## src/rtl/sync_period_monitor_n.sv

```systemverilog
// rtl/sync_period_monitor_n.sv - multi-channel sync period monitor with qualified 1PPS and holdover
module sync_period_monitor_n #(
  parameter int NCH      = 3,
  parameter int W        = 32,
  parameter int FREQ_CLK = 48_000_000,
  parameter int DELTA    = 5000,
  parameter int LOCK_CNT = 3,
  parameter int PPS_W    = 30,
  parameter int RISE     = 1,
  localparam int SW      = (NCH > 1) ? $clog2(NCH) : 1
) (
  input  logic             clk,
  input  logic             rst,
  input  logic [NCH-1:0]   sync_in,
  input  logic [SW-1:0]    pps_sel,
  input  logic             clr,
  input  logic             force_pps,
  output logic [NCH*W-1:0] last_o,
  output logic [NCH*W-1:0] min_o,
  output logic [NCH*W-1:0] max_o,
  output logic [NCH-1:0]   valid_o,
  output logic [NCH-1:0]   timeout_o,
  output logic             locked_o,
  output logic             holdover_o,
  output logic             pps_o,
  output logic [W-1:0]     period_pps_o
);

  localparam logic [W-1:0] ONES    = '1;
  localparam logic [W-1:0] SAT_M1  = ONES - W'(1);
  localparam logic [W-1:0] P_HI    = W'(FREQ_CLK + DELTA);
  localparam logic [W-1:0] P_LO    = W'(FREQ_CLK - DELTA);
  localparam logic [W-1:0] GEN_MAX = W'(FREQ_CLK - 1);
  localparam logic [W-1:0] PPS_END = W'(PPS_W);

  // The good-period window must stay strictly below the saturation value,
  // otherwise a stalled counter could never be told apart from a long period.
  if ((64'(FREQ_CLK) + 64'(DELTA) >= (64'd1 << W) - 64'd1) ||
      (NCH < 1) || (NCH > 16) || (LOCK_CNT < 1) || (LOCK_CNT > 15) ||
      (PPS_W < 1) || (PPS_W >= FREQ_CLK)) begin : g_param_error
    $error("sync_period_monitor_n: illegal parameter combination");
  end

  typedef enum logic [1:0] {
    S_UNLOCK = 2'd0,
    S_ACQ    = 2'd1,
    S_LOCKED = 2'd2
  } state_t;

  // Per-channel input path and statistics
  logic [NCH-1:0] s1_q, s2_q, hist_q;
  logic [NCH-1:0] edge_ev, armed_q, sat, rec, valid_q, tout_q;
  logic [W-1:0]   cnt_q  [NCH];
  logic [W-1:0]   per    [NCH];
  logic [W-1:0]   last_q [NCH];
  logic [W-1:0]   min_q  [NCH];
  logic [W-1:0]   max_q  [NCH];

  // Lock FSM, selection and generator
  state_t         state_q, state_d;
  logic [3:0]     gcnt_q, gcnt_d;
  logic           hold_q, hold_d;
  logic [SW-1:0]  sel_q, sel_in, eff_sel;
  logic [W-1:0]   sel_cnt, sel_per;
  logic           sel_edge, sel_rec, in_win, good, bad, realign;
  logic [W-1:0]   gen_q, gen_d;
  logic           pps_q;

  assign edge_ev = (RISE != 0) ? (s2_q & ~hist_q) : (hist_q & ~s2_q);

  // Period candidate, saturation and "this edge records a period" per channel
  always_comb begin
    for (int k = 0; k < NCH; k++) begin
      sat[k] = (cnt_q[k] == ONES);
      per[k] = cnt_q[k] + W'(1);
      rec[k] = edge_ev[k] & armed_q[k] & ~sat[k] & ~clr;
    end
  end

  // Synchronisers, period counters, arming and statistics for every channel
  always_ff @(posedge clk) begin
    if (rst) begin
      s1_q    <= '0;
      s2_q    <= '0;
      hist_q  <= '0;
      armed_q <= '0;
      valid_q <= '0;
      tout_q  <= '0;
      for (int k = 0; k < NCH; k++) begin
        cnt_q[k]  <= '0;
        last_q[k] <= '0;
        min_q[k]  <= ONES;
        max_q[k]  <= '0;
      end
    end else begin
      s1_q   <= sync_in;
      s2_q   <= s1_q;
      hist_q <= s2_q;
      for (int k = 0; k < NCH; k++) begin
        if (edge_ev[k]) begin
          cnt_q[k] <= '0;
        end else if (!sat[k]) begin
          cnt_q[k] <= cnt_q[k] + W'(1);
        end

        // An edge always (re)arms, even when it coincides with clr.
        if (edge_ev[k]) begin
          armed_q[k] <= 1'b1;
        end else if (clr) begin
          armed_q[k] <= 1'b0;
        end

        if (clr || edge_ev[k]) begin
          tout_q[k] <= 1'b0;
        end else if (cnt_q[k] == SAT_M1) begin
          tout_q[k] <= 1'b1;
        end

        if (clr) begin
          last_q[k]  <= '0;
          min_q[k]   <= ONES;
          max_q[k]   <= '0;
          valid_q[k] <= 1'b0;
        end else if (rec[k]) begin
          last_q[k]  <= per[k];
          valid_q[k] <= 1'b1;
          if (per[k] < min_q[k]) begin
            min_q[k] <= per[k];
          end
          if (per[k] > max_q[k]) begin
            max_q[k] <= per[k];
          end
        end
      end
    end
  end

  // The selection follows pps_sel live while unlocked and is frozen otherwise
  assign sel_in  = (int'(pps_sel) < NCH) ? pps_sel : '0;
  assign eff_sel = (state_q == S_UNLOCK) ? sel_in : sel_q;

  assign sel_cnt  = cnt_q[eff_sel];
  assign sel_per  = per[eff_sel];
  assign sel_edge = edge_ev[eff_sel];
  assign sel_rec  = rec[eff_sel];
  assign in_win   = (sel_per >= P_LO) && (sel_per <= P_HI);
  assign good     = sel_rec & in_win;
  assign bad      = (sel_rec & ~in_win) | (~sel_edge & (sel_cnt > P_HI));

  // Lock FSM next state; realign whenever a good mark lands in (or enters) LOCKED
  always_comb begin
    state_d = state_q;
    gcnt_d  = gcnt_q;
    hold_d  = hold_q;
    realign = 1'b0;
    case (state_q)
      S_UNLOCK: begin
        if (good) begin
          gcnt_d = 4'd1;
          if (LOCK_CNT == 1) begin
            state_d = S_LOCKED;
            hold_d  = 1'b0;
          end else begin
            state_d = S_ACQ;
          end
        end
      end
      S_ACQ: begin
        if (bad) begin
          state_d = S_UNLOCK;
        end else if (good) begin
          gcnt_d = gcnt_q + 4'd1;
          if (int'(gcnt_q) + 1 >= LOCK_CNT) begin
            state_d = S_LOCKED;
            hold_d  = 1'b0;
          end
        end
      end
      S_LOCKED: begin
        if (bad) begin
          state_d = S_UNLOCK;
          hold_d  = 1'b1;
        end
      end
      default: begin
        state_d = S_UNLOCK;
      end
    endcase
    realign = good && (state_d == S_LOCKED);
  end

  // Lock FSM state register and latched channel selection
  always_ff @(posedge clk) begin
    if (rst) begin
      state_q <= S_UNLOCK;
      gcnt_q  <= '0;
      hold_q  <= 1'b0;
      sel_q   <= '0;
    end else begin
      state_q <= state_d;
      gcnt_q  <= gcnt_d;
      hold_q  <= hold_d;
      sel_q   <= eff_sel;
    end
  end

  // Generator next count: force and realignment restart, otherwise wrap at one second
  always_comb begin
    if (force_pps || realign) begin
      gen_d = '0;
    end else if (gen_q >= GEN_MAX) begin
      gen_d = '0;
    end else begin
      gen_d = gen_q + W'(1);
    end
  end

  // Generator counter and registered pulse
  always_ff @(posedge clk) begin
    if (rst) begin
      gen_q <= '0;
      pps_q <= 1'b0;
    end else begin
      gen_q <= gen_d;
      pps_q <= (gen_d < PPS_END);
    end
  end

  for (genvar k = 0; k < NCH; k++) begin : g_pack
    assign last_o[k*W +: W] = last_q[k];
    assign min_o[k*W +: W]  = min_q[k];
    assign max_o[k*W +: W]  = max_q[k];
  end

  assign valid_o      = valid_q;
  assign timeout_o    = tout_q;
  assign locked_o     = (state_q == S_LOCKED);
  assign holdover_o   = hold_q;
  assign pps_o        = pps_q;
  assign period_pps_o = last_q[eff_sel];

endmodule

```

## config.mk

```make
export PLATFORM = asap7
export DESIGN_NAME = sync_period_monitor_n
export DESIGN_NICKNAME = d
export VERILOG_FILES = /design/src/rtl/sync_period_monitor_n.sv
export SDC_FILE = /design/constraint.sdc
export NUM_CORES = 1
export LEC_CHECK = 0
export BUFFER_PORTS_ARGS = -buffer_cell BUFx2_ASAP7_75t_R
export CAP_MARGIN = 20
export CORE_UTILIZATION = 40
export CORNER = BC
export DETAILED_ROUTE_END_ITERATION = 12
export PLACE_DENSITY = 0.64
export SKIP_LAST_GASP = 1
export SLEW_MARGIN = 20
export SYNTH_ARGS = -nofsm -noshare
export SYNTH_HDL_FRONTEND = slang
export SYNTH_SLANG_ARGS = --single-unit
```

## constraint.sdc

```tcl
# times in ps, capacitances in fF
create_clock -name clk -period 707 [get_ports clk]
set_input_delay 70.7 -clock clk [delete_from_list [all_inputs] [get_ports clk]]
set_output_delay 70.7 -clock clk [all_outputs]
set_load 5 [all_outputs]
```

# --- Yosys cells after proc, flatten, opt, wreduce, memory -nomap -nowiden ---
# Memories as Yosys holds them, arrays and structs flattened.
# Cells that the tools add are included.
word_totals:
  mem_count: 4
  ff_bits: 60
  latchBits: 0
  output_inout_bits: 329
  elab_cells: 243
  romBits: 0
  input_bits: 9
  mem_bits_rw: 384
op_classes:
  div: 0
  bitwise: 46
  muxes: 122
  multipliers: 0
  reduce_logical: 18
  eq_ne: 14
  addsub: 6
  n_lt_le_gt_ge: 15
  n_shift: 0
mem_list:
  columns: ["name", "words", "word_bits", "read_ports", "rd_ports_with_merged_regs", "write_ports", "line_no", "rtl"]
  rows:
  - ["cnt_q", 3, 32, 4, 0, 3, "53", "logic [W-1:0] cnt_q [NCH];"]
  - ["last_q", 3, 32, 4, 0, 3, "55", "logic [W-1:0] last_q [NCH];"]
  - ["max_q", 3, 32, 3, 0, 3, "57", "logic [W-1:0] max_q [NCH];"]
  - ["min_q", 3, 32, 3, 0, 3, "56", "logic [W-1:0] min_q [NCH];"]
op_table:
  columns: ["operator", "count"]
  rows:
  - ["$mux W32", 28]
  - ["$eq A32 B32 Y1 const B", 6]
  - ["$add A32 B1 Y32 const B", 4]
  - ["$gt A32 B32 Y1", 3]
  - ["$lt A32 B32 Y1", 3]
  - ["$mux W1", 78]
  - ["$bmux W32 S2", 1]
  - ["$ge A32 B26 Y1 const B", 2]
  - ["$gt A32 B26 Y1 const B", 1]
  - ["$le A32 B26 Y1 const B", 1]
  - ["$lt A32 B5 Y1 const B", 1]
  - ["$or A1 B1 Y1", 25]
  - ["$mux W2", 7]
  - ["$and A1 B1 Y1", 12]
  - ["$mux W4", 3]
  - ["$reduce_bool A2 Y1", 5]
  - ["$ne A2 B2 Y1 const B", 4]
  - ["$pmux W4 S2", 1]
  - ["$reduce_or A2 Y1", 4]
  - ["$not A1 Y1", 6]
  - ["$pmux W2 S3", 1]
  - ["$add A4 B1 Y5 const B", 1]
  - ["$ge A5 B2 Y1 const B", 1]
  - ["$reduce_and A5 Y1", 1]
  - ["16 further kinds", 22]

# --- Logic depth before layout (Yosys ltp) ---
# Gate-level depths: netlist of run 1.
depth:
  ltp_word: 19
  ltp_mapped: 18
  mapped_depth_nobuf: 12

# --- Worst setup path after synthesis of run 1 ---
# OpenSTA, ideal clock, no wires.
synth_path:
  path_type: "register to register"
  from: "mem cnt_q[0][1]"
  to: "reg gcnt_q[3]"
  setup_ps: 14.9
  setup_slack_ps: 265.1
  period_less_slack_ps: 441.9
  arrival_ps: 427.0
  t_required_ps: 692.1
  stages_incl_launch_ff: 18
  n_path_buf: 5
  path_cell_list: "DFFHQNx1 -> BUFx6f -> OR4x1 -> BUFx6f -> OR3x1 -> BUFx3 -> OR4x1 -> BUFx3 -> OR3x1 -> AO32x1 -> AO221x1 -> OR5x1 -> OR4x1 -> AO221x1 -> BUFx3 -> OR5x1 -> XOR2x2 -> AND2x4"
synth_rtl:
  columns: ["item", "line_no", "rtl"]
  rows:
  - ["start, declared", "53", null]
  - ["end signal, assigned", "201", "gcnt_q <= gcnt_d;"]
  - ["end, declared", "61", "logic [3:0] gcnt_q, gcnt_d;"]

==> qor.txt, run 1 <==
status - completed
switching share of power - 24.6%
CP Capture Type - flip-flop
ant diodes - 0
synth unique cells - 43
RR Endpoint - max_q[0][0]
Slew headroom - 16.7%
Root Driver - BUFx8
largest family of logic cells by synthesized area - simple AND/OR/NAND/NOR gates
pin count of the biggest net entering global routing - 78
share of flip-flops with an asynchronous set or reset - 0%
reg2reg start - cnt_q[0][0]
Slew @ Worst Pin - 267 ps
fmax - 1700 MHz
clock network power share - 41.4%
Setup violations, final - 0
ys flop type - DFFHQNx1
total core area - 967 sq um
Crit Path Category - flip-flop to flip-flop
simple-gate share of the synthesized area - 26.7%
vias in the first global route - 26.1k
cts repair resizes - 0
IO buf count - 337
Adder-Cell Fraction of Synth Area - 1.04%
HP Class - input pin to flip-flop
Max H-tree Level - 1
CTS tree - done
Remaining DRCs - 0
# rows - 115
DR vias - 31.5k
area grow syn2layout - 7.78%
Setup crit start kind - flip-flop
grt total ovfl - 0
worst-skew pair later-pin latency - 79 ps
maxcap violations - 0
reg2reg path depth - 12
Hold Buf Count CTS - 0
Die ar. - 1100 sq um
post-DR wirelength/cell - 3.21 um
Mapped Cells - 3154
multi-input logic area - 229 sq um
complex-gate fraction of the synthesized area - 25.1%
Routability Congestion - 0.600
Boundary Pins - 338
WL final - 11700 um
chip width - 33.2 um
most frequent cells in the layout - 438 x DFFHQNx1, 384 x INVx1, 341 x BUFx2
Crit path arrival time - 657 ps
Design Power - 0.00185 W
pwr dens - 4410 nW/um^2
Hold Violations, Final - 0
placed cells - 3592
total setup buffers inserted after CTS - 0
crit path max fanout - 32
Total Nets Final - 3340
RSZ-0062 raised after global routing - no
dpl hpwl - 8820 um
setup TNS - 0 ps
Comb pwr share - 7.2%
Synth Area per Inst - 0.123 sq um
Seq/Total Area, Yosys - 32.8%
power share of the sequential group - 51.4%
global-route wire length before repair - 16500 um
Initial DRT Pass Iterations - 4
antenna-violating nets left - 0
worst path required time - 775 ps
worst vdd ir - 2.35 mV
synth warn - 3
Synth Net Count - 3163
commonest non-fill, non-tap cell in the layout - DFFHQNx1
XOR/XNOR Fraction of Synth Area - 5.89%
Worst-path clk slew - 14 ps
Die H - 33.2 um
cell internal pwr - 0.00139 W
share of layout cells above drive strength 1 - 32.7%
Final Slew Violations - 0
Vias/cell - 8.67
TritonCTS Buffers - 25
maximum buffer depth of the clock tree - 3
FF+latch count, synth - 438
FF+latch area - 128 sq um
initial core utilization - 40.2%
DP Worst Slack - 138 ps
Lkg Pwr - 303 nW
fin crit period - 589 ps
GRT Total Usage - 12.0%
Final Non-Filler Cells - 3638
Hold Path Stages - 2
mapped cell area - 389 sq um
clock sink total - 438
Tcrit/Tclk final - 83.4%
final setup margin - 118 ps
NetSw - 0.000455 W
first-iteration detailed-routing DRC count - 794
CP endpoint - max_q[0][0]
skew final - 10.5 ps
r2r setup slk - 118 ps
crit path launch - cnt_q[0][0]
FILL cells - 4964
-- metal layers --
metal | share of wire [%] | global-route usage, % | vias to the layer above | wire (um)
M2 | 38 | 29.0 | 17600 | 4440
M6 | 0 | 0 | 0 | 0
M1 | - | - | 11400 | -
M7 | 0 | 0 | - | 0
M4 | 12 | 3.76 | 287 | 1430
M5 | 2.4 | 1.92 | 2 | 279
M3 | 47 | 23.8 | 2248 | 5510
-- power groups by stage --
stage,clock [W],sequential [W],combinational (W)
after floorplan,0,0.000978,0.000115
after global placement,0,0.000983,0.000131
after detailed placement,0,0.000983,0.000131
after CTS,0.000767,0.000952,0.000132
after global routing,0.000792,0.000950,0.000137
final,0.000766,0.000950,0.000133
-- synth_stat cells (9+ instances only) --
| master | count | area [sq um] |
|---|---|---|
| INVx1 | 384 | 16.8 |
| MAJx2 | 31 | 4.07 |
| AND5x1 | 11 | 1.28 |
| DFFHQNx1 | 438 | 128 |
| AND2x2 | 110 | 9.62 |
| AOI211x1 | 12 | 2.10 |
| AO21x1 | 272 | 23.8 |
| AO22x1 | 21 | 2.76 |
| OR5x1 | 33 | 3.85 |
| OA222x2 | 10 | 1.75 |
| XNOR2x2 | 104 | 16.7 |
| NOR2x1 | 109 | 9.54 |
| AOI22x1 | 15 | 2.19 |
| OAI22x1 | 9 | 1.31 |
| OA211x2 | 114 | 13.3 |
| XOR2x2 | 38 | 6.09 |
| OR2x2 | 97 | 8.49 |
| OA31x2 | 16 | 3.50 |
| NAND2x1 | 251 | 22.0 |
| NOR3x1 | 24 | 3.85 |
| AND4x1 | 43 | 4.39 |
| BUFx3 | 18 | 1.57 |
| OAI21x1 | 65 | 7.58 |
| AND3x1 | 123 | 10.8 |
| BUFx2 | 191 | 13.9 |
| AO31x2 | 14 | 3.27 |
| OR3x1 | 194 | 17.0 |
| NAND3x1 | 37 | 5.93 |
| AOI21x1 | 27 | 3.15 |
| OR4x1 | 71 | 7.25 |
| AO32x1 | 88 | 10.3 |
| AO221x1 | 23 | 3.35 |
| OA22x2 | 22 | 3.21 |
| OA21x2 | 105 | 10.7 |
-- registers in the layout (all words and copies together) (netlist names), 3 cells and up --
register / count
valid_o: 3
gen_q: 26
s2_q: 3
hist_q: 3
gcnt_q: 4
armed_q: 3
cnt_q: 96
timeout_o: 3
last_q: 96
s1_q: 3
min_q: 96
max_q: 96
-- area by class of cell --
| cell class | count | share of cell area, % |
|---|---|---|
| sequential | 438 | 30.4 |
| timing repair buffer | 362 | 6.43 |
| multi-input combinational | 2120 | 54.6 |
| clock buffer | 37 | 2.36 |
| clock inverter | 9 | 0.202 |
| inverter | 384 | 4.00 |
| tap | 288 | 2.00 |
-- cell families (layout without fill, tap and decap cells) --
family | Yosys count | in the layout
flip-flops | 438 | 438
adder cells (fa/ha/maj) | 31 | 31
AO/OA/AOI/OAI | 842 | 842
XOR/XNOR | 143 | 143
buffers and inverters | 596 | 792
AND/OR/NAND/NOR | 1104 | 1104
-- worst min path at each step --
stage / from / end / slack (ps)
global placement: s1_q[1] / s2_q[1] / 33
finish: sync_in[2] / s1_q[2] / 3
detailed placement: s1_q[0] / s2_q[0] / 33
global route: sync_in[2] / s1_q[2] / 0.07
floorplan: s1_q[0] / s2_q[0] / 33
CTS: sync_in[0] / s1_q[0] / 1
-- critical path: stages, from the launching register on --
cell and delay [ps]:
DFFHQNx1 77, OR4x1 62, OR3x1 65, OR4x1 58, XOR2x2 43, XNOR2x2 28
OR4x1 27, OR3x1 27, NOR3x1 14, AO21x1 19, AO21x1 80, AND3x1 29
AO21x1 13
-- stage by stage --
stage / utilization, % / instance area (sq um) / hold WS [ps]
after floorplan: - / 389 / 32.8
after global placement: 42.2 / 409 / 32.9
after detailed placement: 42.3 / 409 / 33.1
after CTS: 43.4 / 420 / 1.14
after global routing: 43.4 / 420 / 0.0734
final: 43.4 / 420 / 3.34
Power figures use the tool's default switching activity.
==> inputs of run 2 (changes only) <==
Settings changed: PLACE_DENSITY 0.64 to 0.66.
Clock period 707 ps to 490 ps, I/O delays scaled along.
==> qor.txt, run 2 (synthesis results as in run 1) <==
status - completed
Final Core Density - 44.3% (+0.92 points)
chip width - 33.2 um (unchanged)
worst-skew pair later-pin latency - 79 ps (about the same)
Worst path top cell family by delay - simple AND/OR/NAND/NOR gates
worst vdd ir - 3.50 mV (+49%)
RSZ-0062 raised after global routing - no
TritonCTS Buffers - 26 (+4.0%)
FILL cells - 4851 (-2.3%)
total setup buffers inserted after CTS - 0 (unchanged)
fmax - 2130 MHz (+26%)
Tcrit/Tclk final - 95.8% (+12 points)
HP Class - input pin to flip-flop
IO buf count - 337 (unchanged)
Crit Path Category - flip-flop to flip-flop
Routability Congestion - 0.602 (+0.25%)
fin crit period - 469 ps (-120 ps)
Initial DRT Pass Iterations - 4 (unchanged)
post-route cell area - 429 sq um (+2.1%)
Hold Path Sink - s1_q[0]
vias in the first global route - 26.2k (+0.48%)
CP Capture Type - flip-flop
first-iteration detailed-routing DRC count - 864 (+8.8%)
initial core utilization - 40.2% (unchanged)
# rows - 115 (unchanged)
Die H - 33.2 um (unchanged)
commonest non-fill, non-tap cell in the layout - DFFHQNx1
slowest stage delay, CP - 49 ps (-31 ps)
Vias/cell - 8.49 (-2.1%)
most frequent cells in the layout - 438 x DFFHQNx1, 384 x INVx1, 347 x BUFx2
antenna-violating nets left - 0 (unchanged)
maximum buffer depth of the clock tree - 3 (unchanged)
GRT Total Usage - 12.1% (+0.030 points)
RR Endpoint - min_q[0][3]
Max H-tree Level - 1 (unchanged)
Setup crit start kind - flip-flop
FF+latch area - 128 sq um (unchanged)
dpl hpwl - 8970 um (+1.7%)
DP Area - 414 sq um (+1.3%)
Slew @ Worst Pin - 236 ps (-30.4 ps)
skew final - 8.84 ps (-1.62 ps)
share of layout cells above drive strength 1 - 34.1% (+1.4 points)
grt total ovfl - 0 (unchanged)
Worst path slowest cell - DFFHQNx1
Hold Path Stages - 4 (+2)
Crit path arrival time - 541 ps (-116 ps)
maxcap violations - 0 (unchanged)
worst path required time - 562 ps (-213 ps)
Remaining DRCs - 0 (unchanged)
Lkg Pwr - 314 nW (+3.6%)
Root Driver - BUFx8
Hold Slack - 5.65 ps (+2.31 ps)
Crit path top cell by count - OR3x1
global-route wire length before repair - 16600 um (+0.48%)
Setup violations, final - 0 (unchanged)
WL final - 11700 um (about the same)
area grow syn2layout - 10.1%
Hold Violations, Final - 0 (unchanged)
crit path max fanout - 42 (+31%)
DP Worst Slack - 34.9 ps (-103 ps)
pin count of the biggest net entering global routing - 78 (unchanged)
pwr dens - 6640 nW/um^2 (+51%)
post-DR wirelength/cell - 3.15 um (-1.9%)
CP Buf/Inv Count - 1 (+1)
Die ar. - 1100 sq um (unchanged)
total core area - 967 sq um (unchanged)
clock sink total - 438 (unchanged)
reg2reg start - cnt_q[0][9]
Boundary Pins - 338 (unchanged)
critical-path cell list - OR4x1 > OR3x1 > OR3x1 > XOR2x2 > XNOR2x2 > AND5x1 > OR3x1 > OR5x1 > NAND3x1 > AOI221x1 > BUFx6f > NAND3x1 > OA21x2
CTS tree - done
Final Slew Violations - 0 (unchanged)
ant diodes - 0 (unchanged)
Worst-path clk slew - 17 ps (+3 ps)
reg2reg path depth - 13 (+1)
setup TNS - 0 ps (unchanged)
Slew headroom - 26.2% (+9.5 points)
final setup margin - 20.5 ps (-97.1 ps)
multi-input logic area - 229 sq um (unchanged)
Total Nets Final - 3410 (+2.1%)
r2r setup slk - 21 ps (-97 ps)
Worst Hold Launch - sync_in[0]
DR vias - 31.5k (-0.14%)
==> run 2: cell count changes in the layout (fill, tap and decap cells not counted), moves of 2 or more <==
cell and change:
BUFx24 +5, BUFx3 +52, INVx3 -4, BUFx2 +6, BUFx4f +3, BUFx6f +8
INVx5 +3, INVx6 -2
==> run 2: stage by stage <==
| stage | instances | power [W] |
|---|---|---|
| after detailed placement | 3651 | 0.00161 |
| final | 3709 | 0.00284 |
| after global placement | 3651 | 0.00161 |
| after floorplan | 3154 | 0.00158 |
| after CTS | 3709 | 0.00285 |
| after global routing | 3709 | 0.00289 |
==> run 2: worst max-delay path by stage <==
stage	start	endpoint	depth (start not counted)
2_1_floorplan	cnt_q[0][1]	gcnt_q[3]	17
3_3_place_gp	cnt_q[2][9]	gcnt_q[3]	13
3_5_place_dp	cnt_q[2][9]	gcnt_q[3]	13
4_1_cts	cnt_q[2][9]	gcnt_q[3]	13
5_1_grt	cnt_q[1][4]	max_q[1][13]	13
6_report	cnt_q[0][9]	min_q[0][3]	13
==> run 2: area by class of cell <==
cell class	instances	area share [%]
clock buffers	41	2.86
clock inverters	7	0.282
inverters	384	3.92
multi-input cells	2120	53.4
flip-flops and latches	438	29.8
well taps	288	1.96
repair buffers	431	7.75
==> run 2: worst min-delay path: cells and delay by family <==
kind                   cells  cell delay [ps]
buffers and inverters      3               34
and+or+nand+nor            1               14
==> run 2: repair_timing <==
action | CTS | global route
endpoints found under the hold margin | 6 | 0
hold buffers | 10 | 0
endpoints found under the setup margin | 0 | 0
resized for setup | 0 | 0
==> run 2: metal layers <==
layer / wire, um / vias up / track usage [%]
M7: 0 / - / 0
M6: 0 / 0 / 0
M5: 312 / 0 / 2.04
M4: 1510 / 286 / 4.18
M3: 5470 / 2322 / 23.8
M2: 4380 / 17300 / 28.7
M1: - / 11500 / -
==> run 2: report_power, final <==
group          switching (W)  internal (W)  total, W  leakage (nW)
Sequential        0.00000764       0.00136   0.00136          68.3
Combinational       0.000130     0.0000766  0.000207           233
Clock               0.000545      0.000730   0.00128          13.0
Total               0.000682       0.00216   0.00284           314
==> inputs of run 3 (changes only) <==
Settings changed: ABC_AREA from default to 1.
==> qor.txt, run 3 <==
status - completed
ys flop type - DFFHQNx1
Design Power - 0.00276 W (-2.9%)
worst-skew pair later-pin latency - 77 ps (-3 ps)
complex-gate fraction of the synthesized area - 26.3% (+1.2 points)
share of layout cells above drive strength 1 - 22.1% (-12 points)
FF+latch count, synth - 438 (unchanged)
first-iteration detailed-routing DRC count - 663 (-23%)
Mapped Cells - 3210 (+1.8%)
pwr dens - 6440 nW/um^2 (-2.9%)
Total Nets Final - 3502 (+2.7%)
Final Non-Filler Cells - 3799 (+2.4%)
Lkg Pwr - 283 nW (-10%)
Vias/cell - 7.89 (-7.1%)
pin count of the biggest net entering global routing - 68 (-13%)
top-count cell post-synth - INVx1
placed cells - 3746 (+2.6%)
area leader, netlist - DFFHQNx1
worst vdd ir - 4.46 mV (+27%)
maximum buffer depth of the clock tree - 3 (unchanged)
mapped cell area - 388 sq um (-0.24%)
Initial DRT Pass Iterations - 6 (+2)
chip width - 33.2 um (-0.11%)
Hold Buf Count CTS - 8 (-2)
Tcrit/Tclk final - 93.4% (-2.4 points)
area grow syn2layout - 10.4%
cts repair resizes - 0 (unchanged)
skew final - 11.4 ps (+2.58 ps)
Synth Area per Inst - 0.121 sq um (-2.0%)
Worst-path clk slew - 15 ps (-2 ps)
Slew @ Worst Pin - 180 ps (-55.8 ps)
TritonCTS Buffers - 25 (-3.8%)
IO buf count - 337 (unchanged)
CTS tree - done
CP Capture Type - flip-flop
synth cell count leaders - 599 x INVx1, 438 x DFFHQNx1, 383 x NOR2x1, 297 x NAND2x1, 177 x AOI21x1
setup TNS - 0 ps (unchanged)
global-route wire length before repair - 16200 um (-2.0%)
fmax - 2190 MHz (+2.6%)
synth unique cells - 40 (-7.0%)
Setup violations, final - 0 (unchanged)
ant diodes - 0 (unchanged)
grt total ovfl - 0 (unchanged)
Boundary Pins - 338 (unchanged)
dpl hpwl - 9120 um (+1.7%)
slowest stage delay, CP - 52 ps (+3 ps)
total core area - 966 sq um (-0.17%)
critical-path cell list - NOR2x2 > NAND2x2 > NOR2x2 > NAND2x2 > NOR2x1 > XOR2x2 > OAI21x1 > NAND2x1 > NOR2x1 > NAND2x1 > NOR2x1 > NAND2x1 > NOR2x1 > NOR2x1 > NOR2x1 > NAND2x1 > INVx2 > AOI21x1 > BUFx3 > AND4x1
crit path max fanout - 21 (-50%)
share of flip-flops with an asynchronous set or reset - 0% (unchanged)
Crit path top cell by count - NOR2x1
HP Class - input pin to flip-flop
Crit path arrival time - 517 ps (-24 ps)
Seq/Total Area, Yosys - 32.9% (+0.080 points)
DR vias - 30.0k (-4.8%)
# rows - 115 (unchanged)
Worst path slowest cell - DFFHQNx1
post-DR wirelength/cell - 2.99 um (-5.1%)
final setup margin - 32.4 ps (+11.9 ps)
Die ar. - 1100 sq um (-0.23%)
simple-gate share of the synthesized area - 25.6% (-1.2 points)
Hold Violations, Final - 0 (unchanged)
Crit Path Category - flip-flop to flip-flop
maxcap violations - 0 (unchanged)
synth warn - 3 (unchanged)
fin crit period - 458 ps (-11.9 ps)
Routability Congestion - 0.642 (+6.6%)
clock sink total - 438 (unchanged)
initial core utilization - 40.2% (about the same)
Die H - 33.2 um (-0.11%)
Final Slew Violations - 0 (unchanged)
FILL cells - 4976 (+2.6%)
DP Worst Slack - 43.8 ps (+8.95 ps)
GRT Total Usage - 11.9% (-0.14 points)
Synth Net Count - 3219 (+1.8%)
Adder-Cell Fraction of Synth Area - 1.25% (+0.21 points)
Remaining DRCs - 0 (unchanged)
WL final - 11300 um (-2.8%)
total setup buffers inserted after CTS - 0 (unchanged)
Max H-tree Level - 1 (unchanged)
Hold Slack - 11.1 ps (+5.41 ps)
XOR/XNOR Fraction of Synth Area - 4.42% (-1.5 points)
Yosys top cell area share - 32.9% (+0.080 points)
Root Driver - BUFx8
Setup crit start kind - flip-flop
antenna-violating nets left - 0 (unchanged)
commonest non-fill, non-tap cell in the layout - INVx1
vias in the first global route - 26.2k (-0.061%)
Slew headroom - 43.6% (+17 points)
RSZ-0062 raised after global routing - no
largest family of logic cells by synthesized area - compound AO/OA/AOI/OAI gates
worst path required time - 550 ps (-12 ps)
top cells by area, synth - DFFHQNx1 33%, NOR2x1 8.6%, INVx1 6.7%, NAND2x1 6.7%, AOI21x1 5.3%
most frequent cells in the layout - 599 x INVx1, 438 x DFFHQNx1, 383 x NOR2x1
run 3: where the power goes:
group | internal [W] | total [W] | switching (W)
combinational | 0.0000658 | 0.000212 | 0.000146
sequential | 0.00135 | 0.00136 | 0.00000562
clock | 0.000672 | 0.00120 | 0.000523
total | 0.00209 | 0.00276 | 0.000675
run 3: path summary, 6_finish.rpt:
kind	slack (ps)	startpoint	endpoint	cells past startpoint
max	32	cnt_q[0][1]	gen_q[1]	20
min	11	force_pps	gen_q[23]	4
max reg2reg	32	cnt_q[0][1]	gen_q[1]	20
min reg2reg	30	s1_q[1]	s2_q[1]	1
run 3: cell type report:
class	instances	area (sq um)	area share [%]
clock buffer	39	11.4	2.65
clock inverter	6	1.11	0.258
inverter	608	26.7	6.24
multi-input combinational	2030	224	52.2
sequential	438	128	29.8
tap	288	8.40	1.96
timing repair buffer	390	29.8	6.96
run 3: worst max-delay path, delay by kind of cell (launching register included):
family	cells	cell delay (ps)
flops	1	52
buf+inv	2	42
compound gates	2	23
simple gates	15	276
xor+xnor	1	35
run 3: kinds of logic after synthesis:
group                      count (synthesis)
adders and majority gates                 37
xor gates and xnor gates                 107
AOI/OAI and AO/OA                        856
buffers and inverters                    742
DFF                                      438
and+or+nand+nor                         1030
run 3: through the flow:
stage | area [sq um] | utilization, %
floorplan | 388 | -
global placement | 416 | 43.1
detailed placement | 416 | 43.1
CTS | 429 | 44.4
global route | 429 | 44.4
finish | 429 | 44.4
run 3: metal layers:
metal  global-route usage, %  wire length, um  share of wire [%]  vias to the layer above
M3                      24.1             5400                 48                     1950
M2                      27.4             4220                 37                    16500
M7                         0                0                  0                        -
M4                      4.61             1450                 13                      285
M5                      1.77              255                2.2                       14
M6                     0.134               27               0.24                        0
M1                         -                -                  -                    11200
